==> config.mk <==
export PLATFORM = ihp-sg13g2
export DESIGN_NAME = gray_count_tx_flat
export DESIGN_NICKNAME = d
export VERILOG_FILES = /design/src/rtl/gray_count_tx_pkg.sv /design/src/rtl/gray_count_tx_if.sv /design/src/rtl/gray_count_tx_gray_step_check.sv /design/src/rtl/gray_count_tx.sv /design/src/flat_wrapper.sv
export SDC_FILE = /design/constraint.sdc
export NUM_CORES = 1
export LEC_CHECK = 0
export BUFFER_PORTS_ARGS = -buffer_cell sg13g2_buf_2
export CAP_MARGIN = 20
export CORE_UTILIZATION = 40
export CTS_BUF_LIST = sg13g2_buf_4
export CTS_CLUSTER_SIZE = 5
export DETAILED_ROUTE_END_ITERATION = 8
export GPL_ROUTABILITY_DRIVEN = 0
export SLEW_MARGIN = 20
export SYNTH_ARGS = -nofsm -noshare
export SYNTH_HDL_FRONTEND = slang
export SYNTH_SLANG_ARGS = --single-unit
==> constraint.sdc <==
create_clock -name clk -period 1.6 [get_ports clk]
set_clock_uncertainty 0.2 [all_clocks]
set_input_delay 0.32 -clock clk [delete_from_list [all_inputs] [get_ports clk]]
set_output_delay 0.32 -clock clk [all_outputs]
set_load 0.05 [all_outputs]
==> src/rtl/gray_count_tx_pkg.sv <==
// gray_count_tx_pkg: shared types and helpers for the Gray count producer.
//   state_t  - publish FSM states (IDLE: hold timer is 0, HOLD: timer running)
//   timer_w  - hold timer width: clog2(HOLD_CYCLES), at least 1 bit
//   bin2gray - binary to reflected Gray conversion, MAX_BITS wide; callers
//              zero-extend the input and truncate the result to their width
package gray_count_tx_pkg;

  localparam int MAX_BITS = 64;

  typedef enum logic {
    IDLE = 1'b0,
    HOLD = 1'b1
  } state_t;

  // The timer only ever holds HOLD_CYCLES-1, so clog2(HOLD_CYCLES) bits suffice.
  function automatic int timer_w(input int hold);
    return (hold > 1) ? $clog2(hold) : 1;
  endfunction

  function automatic logic [MAX_BITS-1:0] bin2gray(input logic [MAX_BITS-1:0] b);
    return b ^ (b >> 1);
  endfunction

endpackage

==> src/rtl/gray_count_tx_if.sv <==
// gray_count_tx_if: increment handshake and published count bundle.
//   inc_valid/inc_ready  - increment request handshake
//   count_bin/count_gray - published count, binary and Gray
//   pending, busy        - accepted-but-unpublished increments, activity flag
//   gray_err             - sticky Gray-step checker flag
// Modports: slave = the producer block, master = the requester/observer.
interface gray_count_tx_if #(
  parameter int BITS      = 32,
  parameter int PEND_BITS = 8
) ();
  logic                 inc_valid;
  logic                 inc_ready;
  logic [BITS-1:0]      count_bin;
  logic [BITS-1:0]      count_gray;
  logic [PEND_BITS-1:0] pending;
  logic                 busy;
  logic                 gray_err;

  modport slave (
    input  inc_valid,
    output inc_ready, count_bin, count_gray, pending, busy, gray_err
  );

  modport master (
    output inc_valid,
    input  inc_ready, count_bin, count_gray, pending, busy, gray_err
  );
endinterface

==> src/rtl/gray_count_tx_gray_step_check.sv <==
// gray_step_check: sticky checker for the published Gray count.
//   clk, rst_n - block clock, synchronous active-low reset
//   count_bin  - registered binary count
//   count_gray - Gray count as seen on the output bus
//   gray_err   - sets one cycle after a multi-bit Gray step or a Gray value
//                that does not encode count_bin; held until reset
// Only instantiated when GRAY_COUNT_TX_CHECK_EN is defined.
module gray_step_check
  import gray_count_tx_pkg::*;
#(
  parameter int BITS = 32
) (
  input  logic            clk,
  input  logic            rst_n,
  input  logic [BITS-1:0] count_bin,
  input  logic [BITS-1:0] count_gray,
  output logic            gray_err
);

  logic [BITS-1:0] prev_q, diff;
  logic            multi, enc_bad, err_q;

  // x & (x-1) clears the lowest set bit; nonzero means more than one bit moved.
  assign diff    = prev_q ^ count_gray;
  assign multi   = (diff & (diff - 1'b1)) != '0;
  assign enc_bad = count_gray != BITS'(bin2gray(MAX_BITS'(count_bin)));

  always_ff @(posedge clk) begin
    if (!rst_n) begin
      prev_q <= '0;
      err_q  <= 1'b0;
    end else begin
      prev_q <= count_gray;
      err_q  <= err_q | multi | enc_bad;
    end
  end

  assign gray_err = err_q;

endmodule

==> src/rtl/gray_count_tx.sv <==
// gray_count_tx: Gray-coded count producer for a slower sampling domain.
//   clk, rst_n - block clock, synchronous active-low reset
//   bus        - gray_count_tx_if.slave: inc_valid/inc_ready handshake,
//                count_bin, count_gray, pending, busy, gray_err
// Increments are buffered in a pending counter and published one at a time,
// at most once every HOLD_CYCLES edges, so the destination never sees more
// than one Gray bit change between its samples.
// Optional: define GRAY_COUNT_TX_CHECK_EN to add the Gray-step checker;
// otherwise gray_err is tied low.
module gray_count_tx
  import gray_count_tx_pkg::*;
#(
  parameter int BITS        = 32,
  parameter int HOLD_CYCLES = 2,
  parameter int PEND_BITS   = 8
) (
  input logic              clk,
  input logic              rst_n,
  gray_count_tx_if.slave   bus
);

  localparam int                   TW        = timer_w(HOLD_CYCLES);
  localparam logic [TW-1:0]        HOLD_LOAD = TW'(HOLD_CYCLES - 1);
  localparam logic [PEND_BITS-1:0] PEND_CAP  = '1;

  state_t               state_q, state_d;
  logic [TW-1:0]        timer_q;
  logic [BITS-1:0]      bin_q, gray_q, bin_nxt;
  logic [PEND_BITS-1:0] pend_q;
  logic                 ready, publish, busy, accept, err;

  // State register
  always_ff @(posedge clk) begin
    if (!rst_n) state_q <= IDLE;
    else        state_q <= state_d;
  end

  // Next state: with HOLD_CYCLES==1 the timer loads 0 and HOLD is never used.
  always_comb begin
    state_d = state_q;
    case (state_q)
      IDLE:    if (pend_q != '0 && HOLD_CYCLES > 1) state_d = HOLD;
      HOLD:    if (timer_q == TW'(1)) state_d = IDLE;
      default: state_d = IDLE;
    endcase
  end

  // Outputs: all from registers, no path from inc_valid to inc_ready.
  always_comb begin
    ready   = (pend_q != PEND_CAP);
    publish = (state_q == IDLE) && (pend_q != '0);
    busy    = (pend_q != '0) || (timer_q != '0);
  end

  assign accept  = bus.inc_valid && ready;
  assign bin_nxt = bin_q + 1'b1;

  always_ff @(posedge clk) begin
    if (!rst_n) begin
      bin_q   <= '0;
      gray_q  <= '0;
      timer_q <= '0;
      pend_q  <= '0;
    end else begin
      if (publish) begin
        bin_q   <= bin_nxt;
        gray_q  <= BITS'(bin2gray(MAX_BITS'(bin_nxt)));
        timer_q <= HOLD_LOAD;
      end else if (timer_q != '0) begin
        timer_q <= timer_q - 1'b1;
      end
      // Accept and publish on the same edge cancel out.
      case ({accept, publish})
        2'b10:   pend_q <= pend_q + 1'b1;
        2'b01:   pend_q <= pend_q - 1'b1;
        default: pend_q <= pend_q;
      endcase
    end
  end

  assign bus.inc_ready  = ready;
  assign bus.count_bin  = bin_q;
  assign bus.count_gray = gray_q;
  assign bus.pending    = pend_q;
  assign bus.busy       = busy;
  assign bus.gray_err   = err;

  // The checker watches the bus copy of count_gray so it sees exactly what
  // the synchroniser sees.
`ifdef GRAY_COUNT_TX_CHECK_EN
  gray_step_check #(.BITS(BITS)) u_chk (
    .clk        (clk),
    .rst_n      (rst_n),
    .count_bin  (bin_q),
    .count_gray (bus.count_gray),
    .gray_err   (err)
  );
`else
  assign err = 1'b0;
`endif

endmodule

==> src/flat_wrapper.sv <==
// flat-port wrapper written by rule: the top's interface ports become plain ports
module gray_count_tx_flat import gray_count_tx_pkg::*;
#(
  parameter int BITS        = 32,
  parameter int HOLD_CYCLES = 2,
  parameter int PEND_BITS   = 8
)
  (clk, rst_n, bus_inc_valid, bus_inc_ready, bus_count_bin, bus_count_gray, bus_pending, bus_busy, bus_gray_err);
  gray_count_tx_if #(.BITS(BITS), .PEND_BITS(PEND_BITS)) bus_i ();
  input logic clk;
  input logic rst_n;
  input wire logic [$bits(bus_i.inc_valid)-1:0] bus_inc_valid;
  output wire logic [$bits(bus_i.inc_ready)-1:0] bus_inc_ready;
  output wire logic [$bits(bus_i.count_bin)-1:0] bus_count_bin;
  output wire logic [$bits(bus_i.count_gray)-1:0] bus_count_gray;
  output wire logic [$bits(bus_i.pending)-1:0] bus_pending;
  output wire logic [$bits(bus_i.busy)-1:0] bus_busy;
  output wire logic [$bits(bus_i.gray_err)-1:0] bus_gray_err;
  assign bus_i.inc_valid = bus_inc_valid;
  assign bus_inc_ready = bus_i.inc_ready;
  assign bus_count_bin = bus_i.count_bin;
  assign bus_count_gray = bus_i.count_gray;
  assign bus_pending = bus_i.pending;
  assign bus_busy = bus_i.busy;
  assign bus_gray_err = bus_i.gray_err;
  gray_count_tx #(.BITS(BITS), .HOLD_CYCLES(HOLD_CYCLES), .PEND_BITS(PEND_BITS)) u_core (.clk(clk), .rst_n(rst_n), .bus(bus_i));
endmodule
==> summary.md, run 1 <==
| Metric | Value |
|---|---|
| Yosys warns | 1 |
| Initial Utilization | 0.407 |
| First-pass GRT wire length | 28.0 mm |
| Fmax | 658 MHz |
| Hold crit path type | reg -> reg |
| Layout cell share with drive strength beyond 1 | 0.209 |
| Vias/cell | 5.73 |
| Vias in the first global route | 4241 |
| Status | complete, but fails checks |
| Static Leak | 713 nW |
| PortBufs | 76 |
| First drt pass iteration count | 4 |
| Crit path max-delay family | simple AND/OR/NAND/NOR gates |
| Max_cap viols | 0 |
| Largest stage delay on the critical path | 230 ps |
| Initial DRC Count | 266 |
| Crit path depth | 3 |
| Net Sw Frac | 0.325 |
| Die footprint | 32600 µm² |
| Total global routing overflow | 0 |
| Main synth FF type | dfrbpq_1 |
| Pins Over Slew Limit | 0 |
| Failing checks | max-fanout violations |
| Chip height | 180 µm |
| Pwr dens | 591 nW/µm² |
| Metal3 wire len | 7.71 mm |
| Root Driver | buf_4 |
| Tmin final | 1520 ps |
| Slew @ Worst Pin | 235 ps |
| Origin of the worst setup path | u_core.bus.pending[5] |
| Critical path endpoint category | output port |
| Pins over their fanout limit | 1 |
| CP bufs+invs | 1 |
| Clock buffers created by TritonCTS | 17 |
| Drc violations | 0 |
| Period utilization | 0.949 |
| Slew HR | 0.906 |
| Crit Reg-Reg Startpoint | u_core.bus.count_bin[0] |
| Worst setup path end | bus_busy |
| Largest net degree at the start of global routing | 17 |
| All-Layer GR Usage | 0.0738 |
| Distinct cells, synth | 34 |
| H-tree depth | 4 |
| NetSw | 0.00191 W |
| Chip Width | 180 µm |
| Clk sinks | 73 |
| Final TNS setup | 0 ps |
| Final Hold Viols | 0 |
| Cell area after synthesis | 8460 µm² |
| Clock slew at reported path FFs | 40 ps |
| Cell taking the most area after synthesis | dfrbpq_1 |
| Top Layer Used | Metal4 |
| Initial antenna violation count | 0 |
| Pwr Total | 0.00588 W |
| Metal2 Wirelength | 9.85 mm |
| R2R cell count | 6 |
| Area share of the largest cell type after synthesis | 0.423 |
| N_taps | 0 |
| R2R Setup Slk | 90 ps |
| Most frequent cells in the layout | buf_2 (89), tiehi (73), buf_1 (64) |
| Sequential fraction of the synthesis area | 0.423 |
| CP startpoint kind | register |
| ANT nets after route | 0 |
| Worst-Skew Late Latency | 290 ps |
| Flop and latch count out of synthesis | 73 |
| Synth top area cells | dfrbpq_1 (42%), buf_8 (5.9%), nand3_1 (5.3%) |
| Comb pwr share | 0.373 |
| CTS tree | built |
| Most common cell after layout, fill and taps aside | buf_2 |
| CTS Buffer Depth | 2 |
| Filler cells | 1290 |
| Crit-path max FO | 8 |
| Num rows | 38 |
| Core area | 20800 µm² |
| Area grow syn2layout | 17.6% |
| Worst r2r dst | u_core.bus.count_bin[29] |
| WL/cell | 24.6 µm |
| Sequential power share | 0.477 |
| Non-filler cells, final | 728 |
| Clk network pwr share | 0.150 |
| Hpwl dp | 13.8 mm |
| Slowest CP cell | dfrbpq_2 |
| Ports | 78 |
| Critical Path RT | 1080 ps |
| Synth Area per Inst | 16.2 µm² |
| Ant diodes | 0 |
| WS Path Type | reg -> out |
| RSZ-0062 raised after global routing | yes |
| Total Routed Length | 17.9 mm |
| Internal Power | 0.00397 W |
| Cells after Synth | 523 |
| DR vias | 4171 |
| Peak VDD IR | 11.2 mV |
| Worst-path cell chain | nor4_2 -> nand3b_1 -> buf_4 |
| Metal4 wire length | 316 µm |
| Final setup vio count | 0 |
| CP arrival | 1000 ps |
| Nets@finish | 718 |
| Placed Cells | 684 |
-- registers in the layout (all words and copies together), names as in the netlist --
name	count
u_core.bus.pending	8
u_core.timer_q	1
u_core.bus.count_gray	32
u_core.state_q	1
u_core.bus.count_bin	31
-- stage by stage --
stage | setup slack (ps) | area (µm²) | util | hold WS (ps)
2_1_floorplan | -18.6 | 9050 | - | 106
3_3_place_gp | 68.7 | 9470 | 0.455 | 82.6
3_5_place_dp | 54.3 | 9470 | 0.455 | 88.8
4_1_cts | 41.7 | 9820 | 0.471 | 103
5_1_grt | -17.7 | 9950 | 0.478 | 122
6_report | 81.0 | 9950 | 0.478 | 99.7
-- metal layers --
layer   vias to the layer above  global-route usage
Metal1                     2193                   -
Metal2                     1900               0.191
Metal3                       78               0.113
Metal4                        0                   0
Metal5                        -                   0
-- cell usage after synthesis (2+ instances only) --
cell / n
dfrbpq_1: 73
nand3_1: 49
nor2_1: 46
nand4_1: 35
o21ai_1: 33
and2_1: 28
a21oi_1: 25
nand2_1: 24
buf_8: 21
mux2_1: 19
xnor2_1: 18
inv_1: 17
xor2_1: 17
buf_1: 15
buf_2: 14
nor3_1: 14
buf_4: 13
nor4_1: 13
nand3b_1: 8
and3_1: 6
a22oi_1: 4
and4_2: 4
nor4_2: 4
or4_1: 4
a21o_1: 3
and4_1: 3
nand2b_1: 3
or3_1: 3
or2_1: 2
-- logic make-up after synthesis --
family          after synthesis  synth area share
compound gates               65            0.0718
xor+xnor                     35            0.0600
buf+inv                      81             0.120
flops                        73             0.423
mux                          19            0.0407
other cells                   2           0.00171
simple gates                248             0.283
-- worst min-delay path by stage --
stage                                          from                        end  slack [ps]  depth (start not counted)
after CTS                 u_core.bus.count_gray[10]  u_core.bus.count_gray[10]         100                          2
after floorplan                      u_core.timer_q             u_core.state_q         110                          2
after global placement    u_core.bus.count_gray[13]  u_core.bus.count_gray[13]          80                          2
after global routing      u_core.bus.count_gray[13]  u_core.bus.count_gray[13]         120                          2
after detailed placement  u_core.bus.count_gray[10]  u_core.bus.count_gray[10]          90                          2
final                     u_core.bus.count_gray[10]  u_core.bus.count_gray[10]         100                          2
-- repair_timing --
action,4_1_cts,5_1_grt
resized for setup,2,8
endpoints found under the setup margin,1,28
hold buffers,0,0
setup buffers,0,12
pin swaps,0,10
-- tightest hold or removal path, stage by stage, from the launching register on --
cell	delay, ps
dfrbpq_1	190
nand3_1	40
o21ai_1	40
-- area by class of cell --
cell class | instances | area [µm²] | share of cell area
inverter | 18 | 99.8 | 0.0100
clock inverter | 15 | 81.6 | 0.00820
tie | 74 | 537 | 0.0540
sequential | 73 | 3610 | 0.363
timing repair buffer | 164 | 1480 | 0.148
multi-input combinational | 367 | 3900 | 0.392
clock buffer | 17 | 247 | 0.0248
-- power by group through the flow --
| stage | registers, W | clock network, W | logic (W) |
|---|---|---|---|
| floorplan | 0.00298 | 0 | 0.00140 |
| global placement | 0.00283 | 0 | 0.00208 |
| detailed placement | 0.00284 | 0 | 0.00211 |
| CTS | 0.00281 | 0.000919 | 0.00213 |
| global route | 0.00282 | 0.000996 | 0.00239 |
| finish | 0.00280 | 0.000882 | 0.00219 |
No activity file was read; power rests on OpenSTA's default activity.
==> inputs of run 2 (changes only) <==
==> constraint.sdc (replaced) <==
create_clock -name clk -period 1.6 [get_ports clk]
set_clock_uncertainty 0.2 [all_clocks]
set_input_delay 0.16 -clock clk [delete_from_list [all_inputs] [get_ports clk]]
set_output_delay 0.16 -clock clk [all_outputs]
set_load 0.05 [all_outputs]
==> run 2 against run 1 <==
The run still ends with max-fanout violations unresolved. Wire length decreased by 2.6%. Cell area decreased by 0.57%. Core utilization decreased by 0.27 points. Global-route usage decreased by 0.20 points. Sequential share of layout area increased by 0.21 points. Sequential power about the same. Fmax decreased by 1.7%. Count of clock-buffer cells in the layout unchanged. Worst hold slack got worse by 4.4 ps. Setup slack got worse by 26 ps. Die area unchanged. Largest cell class unchanged. Largest power group unchanged.
==> summary.md, run 2 (same netlist as run 1, synthesis figures left out) <==
| Metric | Value |
|---|---|
| Pins over their fanout limit | 1 |
| Crit path max-delay family | simple AND/OR/NAND/NOR gates |
| Worst r2r dst | u_core.bus.count_gray[26] |
| Area grow syn2layout | 16.9% |
| Chip height | 180 µm |
| CP arrival | 1500 ps |
| Clock slew at reported path FFs | 50 ps |
| Most frequent CP cell | and4_2 |
| CTS Buffer Depth | 2 |
| Most frequent cells in the layout | buf_2 (88), tiehi (73), buf_1 (63) |
| Fmax | 647 MHz |
| N_taps | 0 |
| Slew HR | 0.901 |
| Initial antenna violation count | 0 |
| Status | complete, but fails checks |
| Initial DRC Count | 175 |
| Slowest CP cell | dfrbpq_2 |
| Util after Layout | 0.475 |
| Hold Path End | u_core.bus.count_gray[8] |
| CP bufs+invs | 1 |
| Pwr dens | 584 nW/µm² |
| R2R Setup Slk | 60 ps |
| DR vias | 4176 |
| WS Path Type | reg -> reg |
| CTS tree | built |
| Tmin final | 1540 ps |
| Crit Reg-Reg Startpoint | u_core.bus.count_bin[1] |
| Filler cells | 1276 |
| Slew @ Worst Pin | 249 ps |
| Num rows | 38 |
| Peak VDD IR | 13.9 mV |
| CP startpoint kind | register |
| Max_cap viols | 0 |
| First drt pass iteration count | 4 |
| Drc violations | 0 |
| Pins Over Slew Limit | 0 |
| Chip Width | 180 µm |
| Hpwl dp | 13.6 mm |
| Ant diodes | 0 |
| Initial Utilization | 0.407 |
| Worst-Skew Late Latency | 290 ps |
| Die footprint | 32600 µm² |
| Hold Path Cell Cnt | 2 |
| Total Routed Length | 17.4 mm |
| Area occupied by multi-input gates | 3890 µm² |
| Register area | 3610 µm² |
| Period utilization | 0.966 |
| Layout cell share with drive strength beyond 1 | 0.203 |
| Total global routing overflow | 0 |
| Clock buffers created by TritonCTS | 17 |
| Final setup vio count | 0 |
| Critical path endpoint category | register |
| Worst-path cell chain | and4_2 -> and4_2 -> buf_2 -> nand4_1 -> mux2_1 -> o21ai_1 |
| R2R cell count | 6 |
| Root Driver | buf_4 |
| Ports | 78 |
| Largest register FFs | 32 |
| Hold WS | 95.3 ps |
| H-tree depth | 4 |
| All-Layer GR Usage | 0.0718 |
| Hold crit path type | reg -> reg |
| PortBufs | 76 |
| Nets@finish | 715 |
| Vias in the first global route | 4201 |
| Largest net degree at the start of global routing | 17 |
| Failing checks | max-fanout violations |
| Clk sinks | 73 |
| Most common cell after layout, fill and taps aside | buf_2 |
| Placed Cells | 688 |
| Vias/cell | 5.76 |
| Largest stage delay on the critical path | 230 ps |
| ANT nets after route | 0 |
| Non-filler cells, final | 725 |
| Critical Path RT | 1560 ps |
| Static Leak | 721 nW |
| Final Hold Viols | 0 |
| Worst Hold Launch | u_core.bus.count_gray[8] |
| WL/cell | 24.0 µm |
| Core area | 20800 µm² |
| Crit-path max FO | 7 |
| First-pass GRT wire length | 27.4 mm |
run 2: how the worst max path moves through the flow:
stage                        startpoint                        end  cells after the start
3_5_place_dp    u_core.bus.count_bin[1]  u_core.bus.count_gray[12]                      6
3_3_place_gp   u_core.bus.count_bin[12]  u_core.bus.count_gray[27]                      6
5_1_grt         u_core.bus.count_bin[6]  u_core.bus.count_gray[16]                      7
4_1_cts        u_core.bus.count_bin[15]  u_core.bus.count_gray[26]                      6
2_1_floorplan   u_core.bus.count_bin[0]   u_core.bus.count_bin[28]                      8
6_report        u_core.bus.count_bin[1]  u_core.bus.count_gray[26]                      6
run 2: tightest hold or removal path: stages (launching register included):
cell and delay, ps:
dfrbpq_1 180, nand3_1 40, o21ai_1 40
run 2: cell type report:
| type | count | area share |
|---|---|---|
| multi-input cells | 367 | 0.393 |
| clock buffers | 17 | 0.0249 |
| tie cells | 74 | 0.0543 |
| inverters | 18 | 0.0101 |
| flip-flops and latches | 73 | 0.365 |
| repair buffers | 161 | 0.145 |
| clock inverters | 15 | 0.00825 |
run 2: timing repair:
| action | 4_1_cts | 5_1_grt |
|---|---|---|
| resized for setup | 0 | 11 |
| endpoints found under the setup margin | 0 | 32 |
| hold buffers | 2 | 0 |
| hold endpoints to repair | 3 | 0 |
| setup buffers | 0 | 3 |
run 2: per-stage QoR:
| step | cell area [µm²] | total power [W] | TNS [ps] | setup slack [ps] |
|---|---|---|---|---|
| after floorplan | 9050 | 0.00437 | -29.8 | -18.6 |
| after global placement | 9460 | 0.00486 | 0 | 67.5 |
| after detailed placement | 9460 | 0.00490 | 0 | 58.0 |
| after CTS | 9820 | 0.00579 | 0 | 43.0 |
| after global routing | 9900 | 0.00609 | -0.784 | -0.784 |
| final | 9900 | 0.00577 | 0 | 55.1 |
run 2: per-layer routing:
metal | vias to the layer above | track usage | wire (µm)
Metal4 | 3 | 0 | 322
Metal2 | 1900 | 0.185 | 9450
Metal5 | - | 0 | 12
Metal3 | 84 | 0.111 | 7630
Metal1 | 2189 | - | -
run 2: where the power goes:
part | internal, W | switching [W]
Clock | 0.000415 | 0.000460
Sequential | 0.00269 | 0.000123
Combinational | 0.000789 | 0.00130
==> inputs of run 3 (changes only) <==
Settings changed: SETUP_SLACK_MARGIN set to 0.2.
==> run 3 against run 2 <==
The run still ends with max-fanout violations unresolved. Setup slack gained 69 ps. Combinational power rose by 98%. Sequential share of layout area fell by 4.2 points. Cell count up 7.7%. Wire length grew 11%. Worst hold slack lost 71 ps. Power grew 36%. Count of clock-buffer cells in the layout stayed put. Flip-flop and latch count unchanged. Largest cell class unchanged.
==> summary.md, run 3 (same netlist as run 1, synthesis figures left out) <==
| Metric | Value |
|---|---|
| Chip height | 180 µm |
| Vias/cell | 5.77 |
| Clock buffers created by TritonCTS | 17 |
| Metal2 Wirelength | 10.8 mm |
| DR vias | 4504 |
| Final TNS setup | 0 ps |
| Largest register FFs | 32 |
| WL/cell | 24.7 µm |
| Critical Path RT | 1590 ps |
| Pwr Total | 0.00783 W |
| Vias in the first global route | 4276 |
| Slew HR | 0.920 |
| Tmin final | 1480 ps |
| PortBufs | 76 |
| Status | complete, but fails checks |
| Final setup vio count | 0 |
| Max_cap viols | 0 |
| Most frequent cells in the layout | buf_2 (95), buf_1 (83), tiehi (73) |
| All-Layer GR Usage | 0.0759 |
| Hold crit path type | in -> reg |
| CP arrival | 1460 ps |
| Nets@finish | 771 |
| Hpwl dp | 13.6 mm |
| Pins over their fanout limit | 1 |
| Pre-CTS setup slack | 6.35 ps |
| Total Routed Length | 19.3 mm |
| Most common cell after layout, fill and taps aside | buf_2 |
| First-pass GRT wire length | 28.7 mm |
| Ant diodes | 0 |
| Clk sinks | 73 |
| RSZ-0062 raised after global routing | yes |
| Worst-Skew Late Latency | 300 ps |
| Critical path endpoint category | register |
| Util after Layout | 0.540 |
| Chip Width | 180 µm |
| Layout cell share with drive strength beyond 1 | 0.292 |
| Clock slew at reported path FFs | 50 ps |
| CTS Buffer Depth | 2 |
| Failing checks | max-fanout violations |
| Total global routing overflow | 0 |
| Largest net degree at the start of global routing | 17 |
| Num rows | 38 |
| First drt pass iteration count | 4 |
| Crit-path max FO | 6 |
| Area grow syn2layout | 32.8% |
| Fmax | 678 MHz |
| Metal3 wire len | 7.66 mm |
| CP startpoint kind | register |
| Placed inst area | 9480 µm² |
| Root Driver | buf_4 |
| ANT nets after route | 0 |
| Setup ws final | 125 ps |
| Ports | 78 |
| Slew @ Worst Pin | 200 ps |
| Drc violations | 0 |
| CTS tree | built |
| Final Hold Viols | 0 |
| Post-route cell area | 11200 µm² |
| Peak VDD IR | 11.1 mV |
| Pwr dens | 697 nW/µm² |
| Metal4 wire length | 809 µm |
| H-tree depth | 4 |
| Initial antenna violation count | 0 |
| Initial Utilization | 0.407 |
| Die footprint | 32600 µm² |
| Core area | 20800 µm² |
| Pins Over Slew Limit | 0 |
| WS Path Type | reg -> reg |
| Static Leak | 666 nW |
| Period utilization | 0.922 |
| Initial DRC Count | 299 |
| N_taps | 0 |
==> run 3: changes by cell type in the layout (fill, tap and decap cells not counted), moves of 6 or more <==
| cell | previous run | this run |
|---|---|---|
| nand2_2 | 1 | 9 |
| a21oi_1 | 25 | 18 |
| buf_16 | 0 | 12 |
| dfrbpq_1 | 53 | 45 |
| nand2_1 | 24 | 16 |
| nor2_2 | 1 | 7 |
| nor2_1 | 46 | 40 |
| a21oi_2 | 0 | 7 |
| buf_8 | 3 | 20 |
| dfrbpq_2 | 20 | 28 |
| buf_1 | 63 | 83 |
| buf_2 | 88 | 95 |
==> run 3: final timing paths <==
| check | depth (start not counted) | slack [ps] | startpoint | endpoint |
|---|---|---|---|---|
| setup / recovery | 7 | 120 | u_core.bus.pending[7] | u_core.bus.pending[6] |
| hold / removal | 4 | 20 | bus_inc_valid | u_core.bus.pending[7] |
| setup reg to reg | 7 | 120 | u_core.bus.pending[7] | u_core.bus.pending[6] |
| hold reg to reg | 2 | 100 | u_core.bus.count_gray[13] | u_core.bus.count_gray[13] |
==> run 3: critical path: stages (launching register included) <==
cell and delay, ps:
dfrbpq_2 210, nor4_2 180, a21oi_2 160, buf_8 120
buf_16 80, and2_2 120, a22oi_1 120, mux2_1 180
==> run 3: final cells by class <==
cell class,instances,area [µm²]
fill,1198,9590
multi-input combinational,367,4060
sequential,73,3630
timing repair buffer,217,2580
tie,74,537
clock buffer,17,247
inverter,18,99.8
clock inverter,15,81.6
==> run 3: metrics by stage <==
step	hold slack [ps]	instances
2_1_floorplan	106	595
3_3_place_gp	80.2	687
3_5_place_dp	82.9	687
4_1_cts	13.6	749
5_1_grt	7.72	781
6_report	24.7	781
==> run 3: repair_timing <==
action / in CTS / in global routing
gates resized for setup: 35 / 103
setup endpoints to repair: 59 / 71
endpoints found under the hold margin: 3 / 0
setup buffers: 29 / 32
pin swaps: 27 / 37
hold buffers: 1 / 0
==> run 3: where the power goes <==
part	switching, W	internal (W)	total [W]
logic	0.00173	0.00241	0.00414
clock network	0.000487	0.000416	0.000904
registers	0.0000937	0.00269	0.00278
total	0.00232	0.00551	0.00783
==> run 3: layer usage <==
metal	share of wire	GRT usage	vias to the layer above
Metal4	0.042	0.000686	4
Metal2	0.56	0.209	2032
Metal5	0.0012	0	-
Metal3	0.40	0.106	155
Metal1	-	-	2313
